[src/rtl/fault_gen_pkg.sv]
// Shared types for the fault-generator blocks: scheduler state encoding,
// default widths and the address handshake record.
package fault_gen_pkg;

    localparam int FG_N_BITS = 8;
    localparam int FG_CNT_W  = 8;

    typedef enum logic [2:0] {
        IDLE,
        SEED,
        STEP,
        CAPT,
        ISSUE,
        GAP,
        DONE
    } sched_state_e;

    typedef struct packed {
        logic                 valid;
        logic [FG_N_BITS-1:0] addr;
    } fault_hs_t;

endpackage

[src/rtl/fault_gap_timer.sv]
// Loadable down-counter used to space out fault issues.
// expired is high during the final counted cycle, so a load of G spans G cycles.
module fault_gap_timer #(
    parameter int W = 8
) (
    input  logic         clk,
    input  logic         rst_ni,
    input  logic         load,
    input  logic [W-1:0] load_val,
    input  logic         tick,
    output logic         expired
);

    logic [W-1:0] cnt_q;

    always_ff @(posedge clk or negedge rst_ni) begin
        if (!rst_ni) begin
            cnt_q <= '0;
        end else if (load) begin
            cnt_q <= load_val;
        end else if (tick && cnt_q != '0) begin
            cnt_q <= cnt_q - W'(1);
        end
    end

    assign expired = (cnt_q <= W'(1));

endmodule

[src/rtl/fault_inject_sched.sv]
// Sequencer that seeds/steps the external lfsr and issues each stepped value as a
// fault address. Define FAULT_ADDR_MASK_EN to mask addresses and skip all-zero ones.
module fault_inject_sched
    import fault_gen_pkg::*;
#(
    parameter int                N_bits    = FG_N_BITS,
    parameter int                CNT_W     = FG_CNT_W,
    parameter logic [N_bits-1:0] ADDR_MASK = {N_bits{1'b1}}
) (
    input  logic              clk,
    input  logic              rst_ni,
    input  logic              cfg_start_i,
    input  logic              cfg_abort_i,
    input  logic [N_bits-1:0] cfg_seed_i,
    input  logic [CNT_W-1:0]  cfg_num_i,
    input  logic [CNT_W-1:0]  cfg_gap_i,
    output logic              lfsr_start_o,
    output logic              lfsr_en_o,
    output logic [N_bits-1:0] lfsr_seed_o,
    input  logic [N_bits-1:0] lfsr_out_i,
`ifdef FAULT_ADDR_MASK_EN
    output logic              skip_cap_o,
`endif
    output logic              fault_valid_o,
    output logic [N_bits-1:0] fault_addr_o,
    input  logic              fault_ready_i,
    output logic              busy_o,
    output logic              done_o,
    output logic [CNT_W-1:0]  fault_cnt_o
);

    sched_state_e      state_q, state_d;
    logic [CNT_W-1:0]  num_q, gap_q, cnt_next;
    logic [N_bits-1:0] addr_capt;
    logic              start_ok, cnt_inc, capt, gap_load, gap_tick, gap_expired;

    assign start_ok = (state_q == IDLE) && cfg_start_i;
    assign cnt_next = fault_cnt_o + CNT_W'(1);

`ifdef FAULT_ADDR_MASK_EN
    localparam logic [N_bits:0] SKIP_LAST = {1'b0, {N_bits{1'b1}}};
    logic [N_bits:0] skip_cnt_q;
    logic            skip;
    assign addr_capt = lfsr_out_i & ADDR_MASK;
`else
    logic unused_mask_bits;
    assign unused_mask_bits = ^ADDR_MASK;
    assign addr_capt = lfsr_out_i;
`endif

    fault_gap_timer #(.W(CNT_W)) u_gap (
        .clk      (clk),
        .rst_ni   (rst_ni),
        .load     (gap_load),
        .load_val (gap_q),
        .tick     (gap_tick),
        .expired  (gap_expired)
    );

    always_comb begin
        state_d  = state_q;
        cnt_inc  = 1'b0;
        capt     = 1'b0;
        gap_load = 1'b0;
        gap_tick = 1'b0;
`ifdef FAULT_ADDR_MASK_EN
        skip     = 1'b0;
`endif
        case (state_q)
            IDLE: if (cfg_start_i) state_d = (cfg_num_i == '0) ? DONE : SEED;
            SEED: state_d = STEP;
            STEP: state_d = CAPT;
            CAPT: begin
                capt    = 1'b1;
                state_d = ISSUE;
`ifdef FAULT_ADDR_MASK_EN
                if (addr_capt == '0) begin
                    capt    = 1'b0;
                    skip    = 1'b1;
                    state_d = (skip_cnt_q == SKIP_LAST) ? DONE : STEP;
                end
`endif
            end
            ISSUE: if (fault_ready_i) begin
                cnt_inc = 1'b1;
                if (cnt_next == num_q)  state_d = DONE;
                else if (gap_q == '0)   state_d = STEP;
                else begin
                    state_d  = GAP;
                    gap_load = 1'b1;
                end
            end
            GAP: begin
                gap_tick = 1'b1;
                if (gap_expired) state_d = STEP;
            end
            DONE:    state_d = IDLE;
            default: state_d = IDLE;
        endcase
        // Abort wins over everything, including a handshake in the same cycle.
        if (cfg_abort_i && state_q != IDLE) begin
            state_d  = IDLE;
            cnt_inc  = 1'b0;
            gap_load = 1'b0;
`ifdef FAULT_ADDR_MASK_EN
            skip     = 1'b0;
`endif
        end
    end

    // Outputs are decoded from the next state so they are flops aligned with state_q.
    always_ff @(posedge clk or negedge rst_ni) begin
        if (!rst_ni) begin
            state_q       <= IDLE;
            num_q         <= '0;
            gap_q         <= '0;
            lfsr_seed_o   <= '0;
            lfsr_start_o  <= 1'b0;
            lfsr_en_o     <= 1'b0;
            fault_valid_o <= 1'b0;
            fault_addr_o  <= '0;
            busy_o        <= 1'b0;
            done_o        <= 1'b0;
            fault_cnt_o   <= '0;
        end else begin
            state_q       <= state_d;
            lfsr_start_o  <= (state_d == SEED);
            lfsr_en_o     <= (state_d == STEP);
            fault_valid_o <= (state_d == ISSUE);
            busy_o        <= (state_d != IDLE);
            done_o        <= (state_d == DONE);
            if (start_ok) begin
                lfsr_seed_o <= cfg_seed_i;
                num_q       <= cfg_num_i;
                gap_q       <= cfg_gap_i;
                fault_cnt_o <= '0;
            end else if (cnt_inc) begin
                fault_cnt_o <= cnt_next;
            end
            if (capt) fault_addr_o <= addr_capt;
        end
    end

`ifdef FAULT_ADDR_MASK_EN
    always_ff @(posedge clk or negedge rst_ni) begin
        if (!rst_ni) begin
            skip_cnt_q <= '0;
            skip_cap_o <= 1'b0;
        end else if (start_ok) begin
            skip_cnt_q <= '0;
            skip_cap_o <= 1'b0;
        end else if (skip) begin
            skip_cnt_q <= skip_cnt_q + 1'b1;
            if (skip_cnt_q == SKIP_LAST) skip_cap_o <= 1'b1;
        end else if (capt) begin
            skip_cnt_q <= '0;
        end
    end
`endif

endmodule

[config.mk]
export PLATFORM = asap7
export DESIGN_NAME = fault_inject_sched
export DESIGN_NICKNAME = d
export VERILOG_FILES = /design/src/rtl/fault_gen_pkg.sv /design/src/rtl/fault_gap_timer.sv /design/src/rtl/fault_inject_sched.sv
export SDC_FILE = /design/constraint.sdc
export NUM_CORES = 1
export LEC_CHECK = 0
export BUFFER_PORTS_ARGS = -buffer_cell BUFx2_ASAP7_75t_R
export CORE_MARGIN = 1.5
export CORE_UTILIZATION = 55
export CORNER = BC
export DETAILED_ROUTE_END_ITERATION = 10
export PLACE_DENSITY = 0.79
export SYNTH_ARGS = -nofsm -noshare
export SYNTH_HDL_FRONTEND = slang
export SYNTH_SLANG_ARGS = --single-unit
[constraint.sdc]
# times in ps, capacitances in fF
create_clock -name clk -period 340 [get_ports clk]
set_input_delay 0 -clock clk [delete_from_list [all_inputs] [get_ports clk]]
set_output_delay 0 -clock clk [all_outputs]
set_load 5 [all_outputs]
==> results of run 1 <==
[how the worst max path moves through the flow]
stage,startpoint,endpoint,slack (ps),depth (start not counted)
4_1_cts,fault_cnt_o[4]$_DFFE_PN0P_,u_gap.cnt_q[0]$_DFFE_PN0P_,22,7
6_report,fault_cnt_o[4]$_DFFE_PN0P_,u_gap.cnt_q[0]$_DFFE_PN0P_,17,7
2_1_floorplan,fault_cnt_o[4]$_DFFE_PN0P_,u_gap.cnt_q[0]$_DFFE_PN0P_,51,8
5_1_grt,fault_cnt_o[4]$_DFFE_PN0P_,u_gap.cnt_q[0]$_DFFE_PN0P_,10,7
3_5_place_dp,fault_cnt_o[4]$_DFFE_PN0P_,u_gap.cnt_q[0]$_DFFE_PN0P_,30,7
3_3_place_gp,fault_cnt_o[4]$_DFFE_PN0P_,u_gap.cnt_q[0]$_DFFE_PN0P_,32,7
[cell type report]
cell class                      instances  share of cell area
Tap cell                               64              0.0314
Tie cell                               56              0.0412
Inverter                               45              0.0331
Clock inverter                          2             0.00270
Timing Repair Buffer                  168               0.207
Sequential cell                        56               0.357
Multi-Input combinational cell        191               0.317
Clock buffer                            6              0.0101
[state kept, by name, indices dropped and copies added, names as in the netlist]
signal         count
fault_addr_o       8
fault_cnt_o        8
gap_q              8
lfsr_seed_o        8
num_q              8
u_gap.cnt_q        8
state_q            3
busy_o             1
done_o             1
fault_valid_o      1
lfsr_en_o          1
lfsr_start_o       1
[layer usage]
| metal | vias up | share of wire | wire length, um |
|---|---|---|---|
| M3 | 226 | 0.54 | 544 |
| M7 | - | 0 | 0 |
| M6 | 0 | 0 | 0 |
| M2 | 1920 | 0.32 | 325 |
| M5 | 0 | 0.035 | 35 |
| M4 | 38 | 0.10 | 101 |
| M1 | 1395 | - | - |
[cell families after synthesis]
group	count (synthesis)
compound gates	74
xor+xnor	13
buf+inv	56
flops	56
other cells	1
simple gates	104
[metrics by stage]
| stage | worst slack (ps) | util |
|---|---|---|
| 5_1_grt | 10.1 | 0.781 |
| 2_1_floorplan | 51.0 | - |
| 4_1_cts | 21.6 | 0.777 |
| 6_report | 17.0 | 0.781 |
| 3_3_place_gp | 32.5 | 0.676 |
| 3_5_place_dp | 30.0 | 0.676 |
[placed cells by master, fill, tap and decap left out, drive strengths merged]
cell       netlist  layout
TIEHI            1      56
NOR2            19      19
NAND2            9       9
OR4              6       6
OR2              6       6
AOI22            2       2
INV             45      47
AO221            1       1
OR3              5       5
BUF             11     174
AND2            18      18
OA21            10      10
AND5             1       1
OR5              3       3
AND4             7       7
AO21            44      44
XOR2             8       8
OA211            2       2
XNOR2            5       5
AND3            30      30
DFFASRHQN       56      56
AOI21            2       2
AO32             3       3
OAI21           10      10
[power breakdown]
part	switching, uW	leakage, uW	internal, uW
Combinational	339	0.0223	330
Clock	80.4	0.000560	44.5
Sequential	87.8	0.00627	379
==> results.md, run 1 <==
- Placed Cells: 480
- WP data arrival: 353 ps
- Worst Clk Skew: 5.41 ps
- Reg2reg start: fault_cnt_o[4]$_DFFE_PN0P_
- Initial DRC count: 102
- Hold-fix buffers at CTS: 95
- CP max-delay cell: DFFASRHQNx1
- Syn. warnings: 1
- Worst path max stage delay: 63 ps
- Max cap viols: 0
- Buffers and inverters on the worst path: 0
- Final hold viol count: 2
- Post-synthesis adder-cell area fraction: 0
- Syn_area_per_cell: 0.142 um2
- Max VDD drop: 0.00461 V
- Input/output buffers: 65
- P per Cell Area: 21200 nW/um2
- Slew Limit Headroom: 0.432
- DR pass1 iterations: 4
- GP Congestion: 0.543
- Failing checks: hold timing
- Fin area: 59.4 um2
- Delay-heaviest family, CP: simple AND/OR/NAND/NOR gates
- Die W: 11.8 um
- GR Layer Usage M2: 0.183
- Min cycle time layout: 323 ps
- Main synth FF type: DFFASRHQNx1
- Reg2reg end: u_gap.cnt_q[0]$_DFFE_PN0P_
- Post-synthesis xor/xnor area fraction: 0.0484
- Post-CTS Setup Bufs: 0
- Crit Path Class: register to register
- Main combinational cell family by area after synthesis: simple AND/OR/NAND/NOR gates
- Simple-Gate Fraction of Synth Area: 0.220
- Clock Sinks: 56
- Register area: 21.2 um2
- Pwr Total: 1260 uW
- Slew @ Worst Pin: 182 ps
- CTS tree: done
- Largest area contributor in the netlist: DFFASRHQNx1
- Post-synthesis instance area: 43.1 um2
- First-pass GRT wire length: 1.62 mm
- Final hold slack: -3.57 ps
- Seq/Total Area, Yosys: 0.493
- Layout area overhead: 38.0%
- Vias in the first global route: 3498
- Nets: 560
- Post-synthesis compound-gate area fraction: 0.170
- M4 usage in global routing: 0.0286
- Initial Util: 0.566
- Via count of the routed design: 3579
- Die area: 140 um2
- Antenna diodes: 0
- Synthesized flop and latch total: 56
- Non-Filler Instances: 588
- H-tree levels: 2
- Largest net degree at the start of global routing: 57
- Post-synth ARST share: 1.00
- CP required: 370 ps
- # DRC: 0
- Maximum fanout along the worst path: 13
- Ports: 66
- Crit. End Element: register
- Unique masters post-synth: 30
- Fmax: 3100 MHz
- Num CTS Buffers: 5
- Leakage: 0.0291 uW
- CTS Buffer Depth: 2
- Routed WL: 1.01 mm
- GRT Total Usage: 0.0897
- Count leader, synth: DFFASRHQNx1
- CTS resizes: 0
- Share of layout cells above drive strength 1: 0.441
- Top Usage Layer GRT: M3
- Clk slew on worst S/H paths: 38 ps
- Syn Inst Count: 304
- HP Class: input pin to async pin
- Worst-skew pair later-pin latency: 44 ps
- Reg2Reg Depth: 7
- Wirelength per Cell: 1.71 um
- Critical Path, Cell by Cell: OR5x2 > OR2x2 > OR4x1 > OA211x2 > OR4x2 > NAND2x1 > OA21x2
- Top post-synthesis cells by area: DFFASRHQNx1, AO21x1, AND3x1
- Run status: finished with violations
- Core ar.: 76.0 um2
- Final period utilization: 0.950
- Clk root buf: BUFx2
- Area share of the largest cell type after synthesis: 0.493
- Fill count: 368
- RSZ-0062 raised after global routing: no
- Placed standard-cell area: 51.4 um2
- Final setup viols: 0
- Dpl hpwl: 624 um
- Final Max Slew Viols: 0
- Grt M3 use: 0.200
- Routed Antenna Nets: 0
- Die height: 11.8 um
- Startpoint types: register
- TNS Setup: 0 ps
- Number of placement rows: 32
- Worst R2R Setup Slack: 17 ps
- Most frequent cells after synthesis: DFFASRHQNx1, INVx1, AO21x1
- Via density: 6.09
- Overflow after GRT: 0
- Area of the multi-input gates: 18.9 um2
(Power assumes the default switching activity.)
==> run 2: changes to the inputs <==
--- a/config.mk
+++ b/config.mk
@@ -10,6 +10,7 @@
 export CORE_UTILIZATION = 55
 export CORNER = BC
 export DETAILED_ROUTE_END_ITERATION = 10
+export HOLD_SLACK_MARGIN = 15.0
 export PLACE_DENSITY = 0.79
 export SYNTH_ARGS = -nofsm -noshare
 export SYNTH_HDL_FRONTEND = slang
==> run 2 against run 1 <==
The flow now finishes without violations. Highest routed layer unchanged. Combinational power is 11% higher. Critical path depth stayed put. Via count is 11% higher. Final cell count is 8.0% higher. Non-clock buffer count is 47 higher. Hold slack better by 21 ps. First-iteration DRC count is 45% higher. Flip-flop and latch count stayed put. Global-route usage is 0.067 points higher. Sequential share of layout area is 1.9 points lower.
==> results.md, run 2 (synthesis gave the netlist of run 1 again) <==
- Crit Path Class: register to register
- Most common cell after layout, fill and taps aside: BUFx2
- GP Congestion: 0.543 (unchanged)
- RSZ-0062 raised after global routing: no
- Final period utilization: 0.952 (+0.00217)
- Post-CTS Setup Bufs: 0 (unchanged)
- Input/output buffers: 65 (unchanged)
- Reg2reg start: fault_cnt_o[4]$_DFFE_PN0P_
- Crit. End Element: register
- Worst R2R Setup Slack: 16 ps (about the same)
- Leakage: 0.0313 uW (+7.6%)
- Final WS setup: 16.3 ps (-0.738 ps)
- P per Cell Area: 21200 nW/um2 (about the same)
- Initial DRC count: 148 (+45%)
- Register area: 21.2 um2 (unchanged)
- DR pass1 iterations: 4 (unchanged)
- Area of the multi-input gates: 18.9 um2 (unchanged)
- Final setup viols: 0 (unchanged)
- Core ar.: 76.0 um2 (unchanged)
- Via density: 6.24 (+2.6%)
- Number of placement rows: 32 (unchanged)
- Fmax: 3090 MHz (-0.23%)
- Via count of the routed design: 3964 (+11%)
- Slew @ Worst Pin: 195 ps (+13.0 ps)
- Most frequent cells in the layout: BUFx2, DFFASRHQNx1, TIEHIx1, INVx1, AO21x1
- First-pass GRT wire length: 1.64 mm (+1.0%)
- WP data arrival: 354 ps (about the same)
- Clk root buf: BUFx2
- Final hold viol count: 0 (-2)
- Run status: finished, final reports clean
- Worst path max stage delay: 63 ps (about the same)
- M4 wire length: 142 um (+41%)
- M2 WL: 352 um (+8.3%)
- Clk slew on worst S/H paths: 38 ps (about the same)
- Die area: 140 um2 (unchanged)
- Dpl hpwl: 624 um (unchanged)
- Initial Util: 0.566 (unchanged)
- H-tree levels: 2 (unchanged)
- Die W: 11.8 um (unchanged)
- M3 WL: 617 um (+13%)
- Die height: 11.8 um (unchanged)
- # DRC: 0 (unchanged)
- Largest net degree at the start of global routing: 57 (unchanged)
- HP Class: input pin to async pin
- Nets: 607 (+8.4%)
- Buffers and inverters on the worst path: 0 (unchanged)
- Fill count: 306 (-17%)
- Maximum fanout along the worst path: 13 (unchanged)
- Antenna diodes: 0 (unchanged)
- CP required: 370 ps (about the same)
- TNS Setup: 0 ps (unchanged)
- CTS tree: done
- Clock Sinks: 56 (unchanged)
- Place WS: 30.0 ps (unchanged)
- Max VDD drop: 0.00555 V (+20%)
- Worst Clk Skew: 5.99 ps (+0.578 ps)
- Routed Antenna Nets: 0 (unchanged)
- Wirelength per Cell: 1.81 um (+5.9%)
- Ports: 66 (unchanged)
- Layout area overhead: 45.9%
- Num CTS Buffers: 5 (unchanged)
- Min cycle time layout: 324 ps (+0.738 ps)
- Overflow after GRT: 0 (unchanged)
- Delay-heaviest family, CP: simple AND/OR/NAND/NOR gates
- GRT Total Usage: 0.0903 (+0.000675)
- Setup crit start: fault_cnt_o[4]$_DFFE_PN0P_
- CTS Buffer Depth: 2 (unchanged)
- Critical Path, Cell by Cell: OR5x2 > OR2x2 > OR4x1 > OA211x2 > OR4x2 > NAND2x1 > OA21x2
- Routed WL: 1.15 mm (+14%)
- Share of layout cells above drive strength 1: 0.487 (+0.0460)
- Slew Limit Headroom: 0.392 (-0.0406)
- Vias in the first global route: 3515 (+0.49%)
- Reg2Reg Depth: 7 (unchanged)
- Final Max Slew Viols: 0 (unchanged)
- Reg2reg end: u_gap.cnt_q[0]$_DFFE_PN0P_
- CP max-delay cell: DFFASRHQNx1
- Startpoint types: register
- Worst-skew pair later-pin latency: 45 ps (about the same)
- Max cap viols: 0 (unchanged)
## run 2: area by class of cell
type,instances,share of cell area
clock inverter,2,0.00255
sequential,56,0.338
clock buffer,6,0.00951
timing repair buffer,215,0.250
tap,64,0.0297
multi-input combinational,191,0.300
tie,56,0.0390
inverter,45,0.0313
## run 2: report_power, final
part	internal, uW	switching (uW)
combinational	378	362
sequential	380	90.4
clock	44.5	80.9
## run 2: repair_timing
item,4_1_cts,5_1_grt
hold buffers,101,46
hold endpoints to repair,104,86
gates resized for setup,0,0
## run 2: through the flow
step / std cells / hold slack (ps) / total power, uW / cell area, um2 / util
6_report: 635 / 17.0 / 1340 / 62.9 / 0.826
5_1_grt: 635 / 16.2 / 1370 / 62.9 / 0.826
4_1_cts: 589 / -23.2 / 1290 / 59.5 / 0.782
3_5_place_dp: 480 / 12.9 / 1070 / 51.4 / 0.676
3_3_place_gp: 480 / 13.0 / 1060 / 51.4 / 0.676
2_1_floorplan: 359 / -16.9 / 957 / 45.5 / -
## run 2: routing by layer
layer	track usage	share of wire	up-vias
M4	0.0260	0.12	39
M7	0	0	-
M6	0	0	0
M3	0.194	0.54	347
M1	-	-	1489
M2	0.192	0.31	2089
M5	0.0277	0.033	0
## run 2: worst max-delay path by stage
stage,endpoint,slack (ps),cells past startpoint
after detailed placement,u_gap.cnt_q[0]$_DFFE_PN0P_,30,7
after floorplan,u_gap.cnt_q[0]$_DFFE_PN0P_,51,8
after global placement,u_gap.cnt_q[0]$_DFFE_PN0P_,32,7
after CTS,u_gap.cnt_q[0]$_DFFE_PN0P_,22,7
after global routing,u_gap.cnt_q[0]$_DFFE_PN0P_,10,7
final,u_gap.cnt_q[0]$_DFFE_PN0P_,16,7
## run 2: worst register-to-register path, stage delays in order (launching register included)
cell	delay (ps)
DFFASRHQNx1	63
OR5x2	51
OR2x2	29
OR4x1	28
OA211x2	26
OR4x2	43
NAND2x1	45
OA21x2	26
